==> src/rtl/led_duty_sequencer.sv <==
// -----------------------------------------------------------------------------
// led_duty_sequencer
//   Breathing-pattern source for the LED PWM block. One channel at a time, the
//   duty value ramps up to full scale, ramps back down to zero, and then the
//   sequencer moves on to the next channel. Every new (duty, channel) pair is
//   offered downstream over a valid/ready handshake. Ramp speed comes from an
//   internal prescaler.
//
// Optional feature:
//   LED_GAMMA_EN : when defined, duty_out = (lin*lin) >> DUTY_W (a simple
//                  perceptual gamma curve); when undefined, duty_out = lin.
//
// Ports:
//   saatDarbesi : system clock, all logic on the rising edge
//   sifirla_n   : synchronous active-low reset
//   enable      : run; low freezes sequencing (a pending handshake still ends)
//   duty_ready  : downstream accepts the current duty
//   duty_valid  : duty_out/ch_sel hold a pending update
//   duty_out    : duty value for channel ch_sel
//   ch_sel      : channel that duty_out applies to
//   pass_done   : one-cycle pulse when ch_sel wraps N_CH-1 -> 0
// -----------------------------------------------------------------------------
module led_duty_sequencer #(
  parameter int PRESCALE_MAX = 1000000,
  parameter int DUTY_W       = 7,
  parameter int STEP         = 1,
  parameter int N_CH         = 8,
  parameter int CH_W         = 3
) (
  input  logic              saatDarbesi,
  input  logic              sifirla_n,
  input  logic              enable,
  input  logic              duty_ready,
  output logic              duty_valid,
  output logic [DUTY_W-1:0] duty_out,
  output logic [CH_W-1:0]   ch_sel,
  output logic              pass_done
);

  localparam int                PS_W    = (PRESCALE_MAX > 1) ? $clog2(PRESCALE_MAX) : 1;
  localparam logic [PS_W-1:0]   PS_LAST = PS_W'(PRESCALE_MAX - 1);
  localparam logic [DUTY_W:0]   STEP_X  = (DUTY_W+1)'(STEP);
  localparam logic [DUTY_W-1:0] STEP_D  = DUTY_W'(STEP);
  localparam logic [DUTY_W:0]   DMAX_X  = {1'b0, {DUTY_W{1'b1}}};
  localparam logic [DUTY_W-1:0] DMAX_D  = {DUTY_W{1'b1}};
  localparam logic [CH_W-1:0]   CH_LAST = CH_W'(N_CH - 1);

  typedef enum logic [1:0] {
    ST_UP   = 2'd0,
    ST_DOWN = 2'd1,
    ST_ADV  = 2'd2
  } state_t;

  state_t            state_r;
  logic [PS_W-1:0]   ps_r;
  logic [DUTY_W-1:0] lin_r;
  logic [CH_W-1:0]   ch_r;
  logic              valid_r;
  logic              pass_done_r;

  logic              stall_s;
  logic              count_s;
  logic              tick_s;
  logic              xfer_s;
  logic [DUTY_W:0]   up_sum_s;
  logic [DUTY_W-1:0] dn_diff_s;

`ifdef LED_GAMMA_EN
  // Square-law brightness curve: (lin*lin) >> DUTY_W, full product width.
  function automatic logic [DUTY_W-1:0] gamma_map(input logic [DUTY_W-1:0] lin);
    logic [2*DUTY_W-1:0] sq;
    sq = {{DUTY_W{1'b0}}, lin} * {{DUTY_W{1'b0}}, lin};
    return DUTY_W'(sq >> DUTY_W);
  endfunction
`endif

  // Handshake/prescaler qualifiers and the one-step ramp arithmetic.
  always_comb begin
    stall_s   = valid_r & ~duty_ready;
    count_s   = enable & ~stall_s;
    tick_s    = count_s & (ps_r == PS_LAST);
    xfer_s    = valid_r & duty_ready;
    // One extra bit so the upward step can be saturated instead of wrapping.
    up_sum_s  = {1'b0, lin_r} + STEP_X;
    // Only consumed when lin_r > STEP, so it never underflows.
    dn_diff_s = lin_r - STEP_D;
  end

  // Sequencer: prescaler, ramp FSM, channel index and handshake registers.
  always_ff @(posedge saatDarbesi) begin
    if (!sifirla_n) begin
      state_r     <= ST_UP;
      ps_r        <= '0;
      lin_r       <= '0;
      ch_r        <= '0;
      valid_r     <= 1'b0;
      pass_done_r <= 1'b0;
    end else begin
      if (count_s) begin
        ps_r <= tick_s ? '0 : (ps_r + PS_W'(1'b1));
      end else begin
        ps_r <= ps_r;
      end

      pass_done_r <= 1'b0;

      // A tick always produces a fresh update; it can only fire when the
      // previous value is not stalled, so the held value is never overwritten.
      if (tick_s) begin
        valid_r <= 1'b1;
        case (state_r)
          ST_UP: begin
            if (up_sum_s >= DMAX_X) begin
              lin_r   <= DMAX_D;
              state_r <= ST_DOWN;
            end else begin
              lin_r   <= up_sum_s[DUTY_W-1:0];
            end
          end
          ST_DOWN: begin
            if (lin_r <= STEP_D) begin
              lin_r   <= '0;
              state_r <= ST_ADV;
            end else begin
              lin_r   <= dn_diff_s;
            end
          end
          ST_ADV: begin
            lin_r   <= STEP_D;
            state_r <= ST_UP;
            if (ch_r == CH_LAST) begin
              ch_r        <= '0;
              pass_done_r <= 1'b1;
            end else begin
              ch_r        <= ch_r + CH_W'(1'b1);
            end
          end
          default: begin
            lin_r   <= '0;
            state_r <= ST_UP;
          end
        endcase
      end else if (xfer_s) begin
        valid_r <= 1'b0;
      end else begin
        valid_r <= valid_r;
      end
    end
  end

  assign duty_valid = valid_r;
  assign ch_sel     = ch_r;
  assign pass_done  = pass_done_r;
`ifdef LED_GAMMA_EN
  assign duty_out   = gamma_map(lin_r);
`else
  assign duty_out   = lin_r;
`endif

endmodule
==> config.mk <==
export PLATFORM = asap7
export DESIGN_NAME = led_duty_sequencer
export DESIGN_NICKNAME = d
export VERILOG_FILES = /design/src/rtl/led_duty_sequencer.sv
export SDC_FILE = /design/constraint.sdc
export NUM_CORES = 1
export LEC_CHECK = 0
export ABC_AREA = 1
export BUFFER_PORTS_ARGS = -buffer_cell BUFx2_ASAP7_75t_R
export CAP_MARGIN = 0
export CORE_UTILIZATION = 35
export CORNER = WC
export CTS_CLUSTER_DIAMETER = 15
export CTS_CLUSTER_SIZE = 28
export DETAILED_ROUTE_END_ITERATION = 10
export GPL_ROUTABILITY_DRIVEN = 0
export PLACE_DENSITY = 0.55
export SLEW_MARGIN = 30
export SYNTH_ARGS = -nofsm -noshare
export SYNTH_HDL_FRONTEND = slang
export SYNTH_SLANG_ARGS = --single-unit
==> constraint.sdc <==
# times in ps, capacitances in fF
create_clock -name saatDarbesi -period 460 [get_ports saatDarbesi]
set_input_delay 92 -clock saatDarbesi [delete_from_list [all_inputs] [get_ports saatDarbesi]]
set_output_delay 92 -clock saatDarbesi [all_outputs]
set_load 0.5 [all_outputs]
# Word-level counts from Yosys, hierarchy flattened
# Index checks and enable logic that the tools add are counted.
dict set report classes {
  addsub 4
  order_cmp 2
  n_eq_ne 6
  n_mux 11
  bitwise 6
  n_reduce_logical 5
}
# operator count
set op_table {}
lappend op_table {{one-hot mux 7 bit (3 select lines)} 1}
lappend op_table {{adder 20 x 1 -> 20 bit, second input constant} 1}
lappend op_table {{== test 20 bit, second input constant} 1}
lappend op_table {{two-way mux 20 bit} 1}
lappend op_table {{two-way mux 7 bit} 2}
lappend op_table {{adder 7 x 1 -> 8 bit, second input constant} 1}
lappend op_table {{greater-or-equal comparator 8 x 7 -> 1 bit, second input constant} 1}
lappend op_table {{less-or-equal comparator 7 x 1 -> 1 bit, second input constant} 1}
lappend op_table {{subtractor 7 x 1 -> 7 bit, second input constant} 1}
lappend op_table {{AND reduction 3 bit} 2}
lappend op_table {{bitwise AND 1 bit} 4}
lappend op_table {{two-way mux 2 bit} 2}
lappend op_table {{inequality test 2 bit, second input constant} 2}
lappend op_table {{one-hot mux 2 bit (2 select lines)} 1}
lappend op_table {{adder 3 x 1 -> 3 bit, second input constant} 1}
lappend op_table {{== test 3 bit, second input constant} 1}
lappend op_table {{two-way mux 1 bit} 3}
lappend op_table {{two-way mux 3 bit} 1}
lappend op_table {{== test 2 x 1 -> 1 bit, second input constant} 1}
lappend op_table {{== test 2 bit, second input constant} 1}
lappend op_table {{zero test 2 bit} 1}
lappend op_table {{NOT 1 bit} 2}
lappend op_table {{AND reduction 2 bit} 1}
lappend op_table {{nonzero test 2 bit} 1}
dict set report totals {
  ff_bits 34
  inputBits 4
  output_inout_bits 12
  elab_cells 40
}

# Logic depth before layout (Yosys ltp)
# Gate-level depths: netlist (run 1).
dict set report logic_depth {
  ltp_word 6
  depth_mapped 9
  mapped_depth_nobuf 9
}

# Worst setup path after synthesis (run 1)
# No wires, ideal clock.
dict set report synth_path {
  path_type {reg-to-reg}
  start {reg valid_r (netlist: duty_valid)}
  end {reg ps_r[16]}
  setup_ps 29.5
  arrival_time_ps 383.6
  t_required_ps 430.5
  setup_slack_ps 47.0
  stages_incl_launch_ff 9
  n_path_buf 0
  period_less_slack_ps 413.0
  path_cell_list {DFFHQNx1 OAI21x1 NOR2x2 NAND2x2 NOR2x2 AND2x4 NAND2x2 OAI21x1 NOR2x2}
}
dict set report synth_between {
  elab_chain_len 5
}
# item line_no
set synth_lines {}
lappend synth_lines {{from (decl)} 58} ;# logic valid_r;
lappend synth_lines {{from (signal assigned)} 146} ;# valid_r <= valid_r;
lappend synth_lines {{bitwise AND 1 bit *} 79} ;# stall_s = valid_r & ~duty_ready;
lappend synth_lines {{NOT 1 bit *} 80} ;# count_s = enable & ~stall_s;
lappend synth_lines {{bitwise AND 1 bit *} 80}
lappend synth_lines {{bitwise AND 1 bit} 81} ;# tick_s = count_s & (ps_r == PS_LAST);
lappend synth_lines {{two-way mux 20 bit} 100} ;# ps_r <= tick_s ? '0 : (ps_r + PS_W'(1'b1));
lappend synth_lines {{to (signal assigned)} 100}
lappend synth_lines {{to (signal assigned)} 102} ;# ps_r <= ps_r;
lappend synth_lines {{to (decl)} 55} ;# logic [PS_W-1:0] ps_r;
# Every way passes the cells marked *; elsewhere a longest branch is shown, timed or not.
# A chain may end at the register's enable or synchronous reset.

# Final worst setup path (run 1)
dict set report layout_path {
  start {reg valid_r (netlist: duty_valid)}
  end {reg lin_r[2] (netlist: duty_out[2])}
}
dict set report layout_between {
  elab_chain_len 4
}
# item line_no
set layout_lines {}
lappend layout_lines {{bitwise AND 1 bit} 79}
lappend layout_lines {{NOT 1 bit} 80}
lappend layout_lines {{bitwise AND 1 bit} 80}
lappend layout_lines {{bitwise AND 1 bit} 81}
lappend layout_lines {{to (signal assigned)} 117} ;# lin_r <= up_sum_s[DUTY_W-1:0];
lappend layout_lines {{to (signal assigned)} 125} ;# lin_r <= dn_diff_s;
lappend layout_lines {{to (decl)} 56} ;# logic [DUTY_W-1:0] lin_r;
# Every way passes these cells.

==> impl_metrics.toml, run 1 <==
[power_and_ir_drop]
p_int_mw = 0.114
ir_drop_v = 0.00188
clkPwrFrac_pct = 48.9
netSwitchingFraction_pct = 21.6
p_total_mw = 0.146
combPwrFrac_pct = 3.8
seqPwrFrac_pct = 47.4
power_density_nw_per_um2 = 3630
p_sw_mw = 0.0315
leakage_nw = 505

[setup_path]
crit_path_cell_trace = "OAI21x1 -> INVx3 -> NAND3x1 -> NOR3x1 -> BUFx2 -> OA21x2 -> AOI21x1"
path_class = "flop to flop"
rr_worst_depth = 7
cp_max_fo = 6
slowest_delay_ps = 109
required_ps = 523
slowest_stage = "DFFHQNx1"
cp_top_family = "compound AO/OA/AOI/OAI gates"
cp_data_arrival_time_ps = 489
worst_setup_path_end_kind = "flop"
critPathLaunchType = "flop"
cp.depth = 7
crit_buf_inv = 2

[layout]
final_cells = 398
layout_common_cells = "44 x INVx1, 40 x NOR2x1, 34 x DFFHQNx1, 31 x BUFx2, 28 x NAND2x1"
layout-drive-gt1-share_pct = 23.8
areaGrowthSynthToFinish_pct = 13.1
final_common_cell = "INVx1"
diodes = 0
nets = 327
stdcell_area_sq_um = 40.2

[global_routing]
grt_pass1_wl_microns = 1060
use_m2_pct = 12.9
grt_max_degree = 14
top_usage_layer = "M2"
globalRoutem4Util_pct = 1.43
track_usage_pct = 5.57
grt_overflow_total = 0
grtUsagem3_pct = 11.1
grt_pass1_vias = 2294

[timing]
slew-limit-headroom_pct = 36.1
hold_violations = 0
setup_viol = 0
rsz0062_at_grt = "no"
finalCritPeriodShare_pct = 92.7
drv_slew = 0
max_freq_mhz = 2350
setup_tns_ps = 0
worst_pin_slew_ps = 205
fin_worst_skew_ps = 10.4
fin_crit_ps = 426
timing.hold.ws_ps = 45.4

[logic_synthesis]
syn-num-nets = 302
synth_area_per_cell_sq_um = 0.119
ys_ff_latch = 34
syn-cell-area_sq_um = 35.5
synth_cell_type_count = 32
ys_top_cells_by_area = "DFFHQNx1 28%, NOR2x1 9.8%, NAND2x1 6.9%, NAND3x1 6.8%, INVx1 5.4%"
yosysWarnings = 1
yosysTopAreaCell = "DFFHQNx1"
synth.top_cell.area_share_pct = 27.9
syn_inst = 298
ys_seq_area_share_pct = 27.9

[clock_network]
cts_sinks = 34
cts-root-buf = "BUFx2"
max-clock-path-buffers = 2
ctsHoldBuffers = 0
clkTransAtPathRegs_ps = 62
postCtsSetupBuffers = 0
htree_levels = 2
worstSkewPairLatency_ps = 84
ctsResizeCount = 0
cts_made_buffers = 5
cts_tree = "done"

[worst_hold_path]
hold_path_class = "input port to flop"
worstHoldPathCells = 3

[drt]
wl_per_cell_microns = 1.59
ant_nets = 0
dr.pass1.iters = 2
vias = 2357
routed_via_density = 5.92
drt-initial-drc-count = 33
drc = 0
routed_wl_microns = 632

[floorplanning]
start_util_pct = 35.4
num_rows = 37
die_x_microns = 12.1
ios = 16
core_area_sq_um = 100
die_area_sq_um = 146
die_y_microns = 12.1

[placement]
post_dp_cell_area_sq_um = 38.9
placed_cells = 390
dp_hpwl_microns = 496
io_buffers = 15

[status]
outcome = "complete, no violations"

[flow_run]
drv_cap = 0
-- routing by layer --
layer  routed length, microns  share of wire, %
M7                          0                 0
M6                          0                 0
M5                         15               2.4
M4                         33               5.2
M3                        302                48
M2                        280                44
-- area by class of cell --
cell class | count | area [sq um]
fill | 543 | 60.1
multi-input combinational | 209 | 22.8
inverter | 47 | 2.14
clock inverter | 1 | 0.0729
sequential | 34 | 9.91
tap | 74 | 2.16
clock buffer | 7 | 1.24
timing repair buffer | 26 | 1.90
-- worst paths after layout --
| check | start | to | slack, ps |
|---|---|---|---|
| worst max-delay path | duty_valid | duty_out[2] | 34 |
| worst max register to register | duty_valid | duty_out[2] | 34 |
| worst min-delay path | duty_ready | duty_valid | 45 |
| worst min register to register | ps_r[10] | ps_r[10] | 90 |
-- registers in the layout, indices dropped and copies added (netlist names) --
signal      flops
ps_r           20
duty_out        7
ch_sel          3
state_r         2
duty_valid      1
pass_done       1
-- synthesized netlist by cell type --
master and instances:
OR3x1 3, AOI21x1 15, XOR2x2 8, AO21x1 13, AND4x2 1, NAND2x2 2, OA211x2 1, OA21x2 8
BUFx6f 1, NOR2x2 4, BUFx5 1, OR4x2 1, INVx4 1, OAI21x1 16, INVx2 1, NOR3x2 1
NAND2x1 28, AND3x1 21, NOR2x1 40, OR2x4 1, NAND3x1 15, DFFHQNx1 34, NOR3x1 8, AND2x4 2
OAI22x1 1, AO22x1 1, BUFx2 6, AND2x2 11, INVx3 1, AND4x1 5, INVx1 44, AOI211x1 3
-- worst reg2reg max path, stage delays in order, from the launching register on --
cell and delay [ps]:
DFFHQNx1 109, OAI21x1 66, INVx3 27, NAND3x1 34, NOR3x1 53, BUFx2 64, OA21x2 36, AOI21x1 17
-- cells by family after synthesis --
group | count (synthesis) | share of synthesized area, %
AND/OR/NAND/NOR | 143 | 42.2
AO/OA/AOI/OAI | 58 | 18.3
buffers and inverters | 55 | 8.00
flip-flops | 34 | 27.9
XOR/XNOR | 8 | 3.61
-- power by group through the flow --
stage | logic [mW] | registers (mW) | clock network [mW]
2_1_floorplan | 0.00419 | 0.0721 | 0
3_3_place_gp | 0.00557 | 0.0722 | 0
4_1_cts | 0.00560 | 0.0692 | 0.0717
6_report | 0.00549 | 0.0692 | 0.0713
3_5_place_dp | 0.00558 | 0.0722 | 0
5_1_grt | 0.00581 | 0.0692 | 0.0740
-- metrics by stage --
| stage | utilization (%) | worst slack [ps] |
|---|---|---|
| detailed placement | 38.8 | 27.8 |
| global placement | 38.8 | 31.9 |
| floorplan | - | 47.0 |
| finish | 40.1 | 33.7 |
| global route | 40.1 | 15.9 |
| CTS | 40.1 | 33.3 |
Power figures use the tool's default switching activity.
==> inputs of run 2 (changes only) <==
--- a/config.mk
+++ b/config.mk
@@ -15,7 +15,8 @@
 export DETAILED_ROUTE_END_ITERATION = 10
 export GPL_ROUTABILITY_DRIVEN = 0
 export PLACE_DENSITY = 0.55
-export SLEW_MARGIN = 30
+export RECOVER_POWER = 100
+export SLEW_MARGIN = 25
 export SYNTH_ARGS = -nofsm -noshare
 export SYNTH_HDL_FRONTEND = slang
 export SYNTH_SLANG_ARGS = --single-unit
==> impl_metrics.toml, run 2 (same netlist as run 1, synthesis figures left out) <==
[flow_run]
drv_cap = 0

[status]
outcome = "complete, no violations"

[setup_path]
worstReg2RegStart = "duty_out[4]"
cp_top_family = "flip-flops"
r2r_slack_ps = 30
slowest_stage = "DFFHQNx1"
crit_path_end = "state_r[0]"
critPathLaunchType = "flop"
rr_worst_depth = 7
slowest_delay_ps = 115
crit_start = "duty_out[4]"
r2r_end = "state_r[0]"
worst_setup_path_end_kind = "flop"
crit_buf_inv = 2
cp_data_arrival_time_ps = 493
path_class = "flop to flop"
crit_path_cell_trace = "INVx1 -> NOR3x1 -> AOI21x1 -> INVx1 -> NAND2x1 -> NAND2x1 -> AOI21x1"
cp.depth = 7
required_ps = 523
cp_max_fo = 6

[layout]
final_common_cell = "INVx1"
nets = 327
layout-drive-gt1-share_pct = 22.8
layout_common_cells = "45 x INVx1, 42 x NOR2x1, 34 x DFFHQNx1, 31 x BUFx2, 28 x NAND2x1"
areaGrowthSynthToFinish_pct = 12.8
num-fill-cells = 545
diodes = 0
final_util_pct = 39.9
largest_register_ffs = 20
largest-register = "ps_r"

[global_routing]
grt_pass1_wl_microns = 1060
grtUsagem3_pct = 11.1
track_usage_pct = 5.57
grt_overflow_total = 0
grt_pass1_vias = 2294
top_usage_layer = "M2"
globalRoutem4Util_pct = 1.43
grt_max_degree = 14
use_m2_pct = 12.9

[clock_network]
postCtsSetupBuffers = 0
ctsHoldBuffers = 0
ctsResizeCount = 0
max-clock-path-buffers = 2
clkTransAtPathRegs_ps = 62
cts-root-buf = "BUFx2"
worstSkewPairLatency_ps = 84
cts_sinks = 34
htree_levels = 2
cts_tree = "done"
cts_made_buffers = 5

[drt]
routed_via_density = 5.98
wl_m2_microns = 283
dr.pass1.iters = 2
routed_wl_microns = 633
wl_m3_microns = 301
ant_nets = 0
drt-initial-drc-count = 37
vias = 2380
m4_length_microns = 32
wl_per_cell_microns = 1.59
drc = 0

[power_and_ir_drop]
leakage_nw = 502
clkPwrFrac_pct = 48.9
power_density_nw_per_um2 = 3640
p_int_mw = 0.114
ir_drop_v = 0.00188
p_sw_mw = 0.0314
netSwitchingFraction_pct = 21.6
seqPwrFrac_pct = 47.4
combPwrFrac_pct = 3.6
p_total_mw = 0.146

[floorplanning]
start_util_pct = 35.4
die_x_microns = 12.1
die_y_microns = 12.1
ios = 16
core_area_sq_um = 100
die_area_sq_um = 146
num_rows = 37

[placement]
dp_hpwl_microns = 496
io_buffers = 15

[timing]
slew-limit-headroom_pct = 40.5
timing.hold.ws_ps = 45.4
max_freq_mhz = 2320
finalCritPeriodShare_pct = 93.5
setup_tns_ps = 0
setup_viol = 0
drv_slew = 0
fin_worst_skew_ps = 10.5
worst_pin_slew_ps = 190
hold_violations = 0
rsz0062_at_grt = "no"
fin_crit_ps = 430

[worst_hold_path]
hold_path_class = "input port to flop"
run 2: cell types whose count changed in the layout (fill, tap and decap cells not counted):
cell,delta
INVx2,-1
INVx1,+1
NOR2x1,+2
NOR2x2,-2
run 2: how the worst min path moves through the flow:
| stage | start | to | slack (ps) | depth (start not counted) |
|---|---|---|---|---|
| detailed placement | ps_r[10] | ps_r[10] | 89 | 1 |
| floorplan | ps_r[10] | ps_r[10] | 84 | 1 |
| CTS | duty_ready | duty_valid | 44 | 3 |
| global route | duty_ready | duty_valid | 41 | 3 |
| global placement | ps_r[10] | ps_r[10] | 92 | 1 |
| finish | duty_ready | duty_valid | 45 | 3 |
run 2: layout make-up:
cell class	count	area [sq um]	share of cell area, %
clock buffers	7	1.24	3.09
clock inverters	1	0.0729	0.182
inverters	47	2.13	5.31
multi-input cells	209	22.7	56.6
flip-flops and latches	34	9.91	24.7
well taps	74	2.16	5.38
repair buffers	26	1.90	4.73
run 2: power by group through the flow:
stage          clock network, mW  registers (mW)  logic (mW)
2_1_floorplan                  0          0.0721     0.00419
3_3_place_gp                   0          0.0722     0.00557
3_5_place_dp                   0          0.0722     0.00558
4_1_cts                   0.0717          0.0692     0.00560
5_1_grt                   0.0740          0.0692     0.00563
6_report                  0.0713          0.0692     0.00531
run 2: metrics by stage:
step	instance area [sq um]	std cells	setup WS, ps
6_report	40.1	398	29.8
5_1_grt	40.1	398	9.39
4_1_cts	40.2	398	33.3
3_5_place_dp	38.9	390	27.8
3_3_place_gp	38.9	390	31.9
2_1_floorplan	35.5	298	47.0
run 2: metal layers:
metal  part of all wire (%)  up-vias
M7                        0        -
M6                        0        0
M5                      2.4        0
M4                      5.1       14
M3                       48       76
M2                       45     1277
M1                        -     1013
run 2: worst register-to-register path, delay by kind of cell, from the launching register on:
| family | cells | stage delay (ps) |
|---|---|---|
| compound gates | 2 | 74 |
| buf+inv | 2 | 107 |
| flops | 1 | 115 |
| simple gates | 3 | 114 |
==> inputs of run 3 (changes only) <==
--- a/config.mk
+++ b/config.mk
@@ -8,8 +8,10 @@
 export ABC_AREA = 1
 export BUFFER_PORTS_ARGS = -buffer_cell BUFx2_ASAP7_75t_R
 export CAP_MARGIN = 0
+export CORE_ASPECT_RATIO = 1.2
 export CORE_UTILIZATION = 35
 export CORNER = WC
+export CTS_BUF_LIST = BUFx4_ASAP7_75t_R BUFx8_ASAP7_75t_R
 export CTS_CLUSTER_DIAMETER = 15
 export CTS_CLUSTER_SIZE = 28
 export DETAILED_ROUTE_END_ITERATION = 10
==> impl_metrics.toml, run 3 (same netlist as run 1, synthesis figures left out) <==
[status]
outcome = "complete, no violations"

[layout]
layout-drive-gt1-share_pct = 23.0
final_cells = 406
largest-register = "ps_r"
diodes = 0
layout_common_cells = "45 x INVx1, 42 x NOR2x1, 34 x DFFHQNx1, 29 x NAND2x1, 28 x BUFx2"
largest_register_ffs = 20
num-fill-cells = 504
areaGrowthSynthToFinish_pct = 12.2
stdcell_area_sq_um = 39.9
final_util_pct = 40.5
final_common_cell = "INVx1"
nets = 329

[setup_path]
slowest_stage = "DFFHQNx1"
critPathLaunchType = "flop"
cp.depth = 8
r2r_slack_ps = 40
path_class = "flop to flop"
cp_data_arrival_time_ps = 479
crit_buf_inv = 0
rr_worst_depth = 8
crit_path_cell_trace = "OAI21x1 -> NOR2x1 -> NAND2x1 -> NOR2x2 -> AND2x4 -> NAND2x2 -> OAI21x1 -> NOR2x2"
r2r_end = "ps_r[16]"
cp_top_family = "simple AND/OR/NAND/NOR gates"
worst_setup_path_end_kind = "flop"
slowest_delay_ps = 98
cp_max_fo = 6
required_ps = 519
worstReg2RegStart = "duty_valid"

[floorplanning]
die_x_microns = 11.2
num_rows = 40
die_y_microns = 13.0
ios = 16
start_util_pct = 36.1
die_area_sq_um = 146
core_area_sq_um = 98.6

[global_routing]
grt_max_degree = 14
grt_pass1_vias = 2369
grt_pass1_wl_microns = 1060
track_usage_pct = 5.67
grt_overflow_total = 0

[timing]
setup_viol = 0
fin_worst_skew_ps = 4.29
timing.hold.ws_ps = 58.3
slew-limit-headroom_pct = 41.7
hold_violations = 0
max_freq_mhz = 2380
setup_tns_ps = 0
worst_pin_slew_ps = 187
finalCritPeriodShare_pct = 91.4
fin_ws_ps = 39.7
drv_slew = 0
fin_crit_ps = 420
rsz0062_at_grt = "no"

[power_and_ir_drop]
leakage_nw = 492
power_density_nw_per_um2 = 3080
p_total_mw = 0.123
ir_drop_v = 0.00109

[drt]
wl_m3_microns = 341
m4_length_microns = 21
routed_via_density = 5.80
highest_layer = "M5"
drc = 0
dr.pass1.iters = 3
wl_per_cell_microns = 1.57
routed_wl_microns = 636
vias = 2356
wl_m2_microns = 258
drt-initial-drc-count = 44
ant_nets = 0

[worst_hold_path]
hold_path_class = "input port to flop"
hold_end = "duty_valid"
worstHoldStart = "duty_ready"
worstHoldPathCells = 3

[clock_network]
htree_levels = 2
worstSkewPairLatency_ps = 79
cts-root-buf = "BUFx4"
cts_sinks = 34
postCtsSetupBuffers = 0
ctsResizeCount = 0
ctsHoldBuffers = 0
max-clock-path-buffers = 2
clkTransAtPathRegs_ps = 33
cts_made_buffers = 5
cts_tree = "done"

[flow_run]
drv_cap = 0

[placement]
post_dp_cell_area_sq_um = 39.2
io_buffers = 15
placed_cells = 398
pre_cts_slack_ps = 36.2
dp_hpwl_microns = 512
==> run 3: how the worst max path moves through the flow <==
| stage | startpoint | end | slack [ps] |
|---|---|---|---|
| finish | duty_valid | ps_r[16] | 40 |
| global route | duty_valid | ps_r[16] | 13 |
| CTS | ps_r[8] | duty_out[2] | 44 |
| detailed placement | duty_ready | duty_out[2] | 36 |
| global placement | duty_ready | duty_out[2] | 43 |
| floorplan | duty_valid | ps_r[16] | 47 |
==> run 3: tightest hold or removal path, delay by kind of cell <==
family	cells	cell delay [ps]
buffers and inverters	1	22
AOI/OAI and AO/OA	1	34
and+or+nand+nor	1	12
==> run 3: final cells by class <==
| cell class | count | area (sq um) | area share, % |
|---|---|---|---|
| timing repair buffer | 28 | 2.04 | 5.12 |
| inverter | 47 | 2.13 | 5.34 |
| clock buffer | 7 | 0.787 | 1.97 |
| multi-input combinational | 209 | 22.6 | 56.7 |
| tap | 80 | 2.33 | 5.85 |
| sequential | 34 | 9.91 | 24.9 |
| clock inverter | 1 | 0.0583 | 0.146 |
==> run 3: power by group <==
part | switching (mW) | internal [mW] | total (mW)
registers | 0.000306 | 0.0691 | 0.0695
clock network | 0.0233 | 0.0245 | 0.0478
logic | 0.00338 | 0.00162 | 0.00539
total | 0.0270 | 0.0952 | 0.123
==> run 3: per-layer routing <==
metal | vias up | track usage [%]
M3 | 44 | 12.7
M2 | 1279 | 11.6
M7 | - | 0
M5 | 0 | 1.53
M6 | 0 | 0
M4 | 16 | 1.50
M1 | 1017 | -
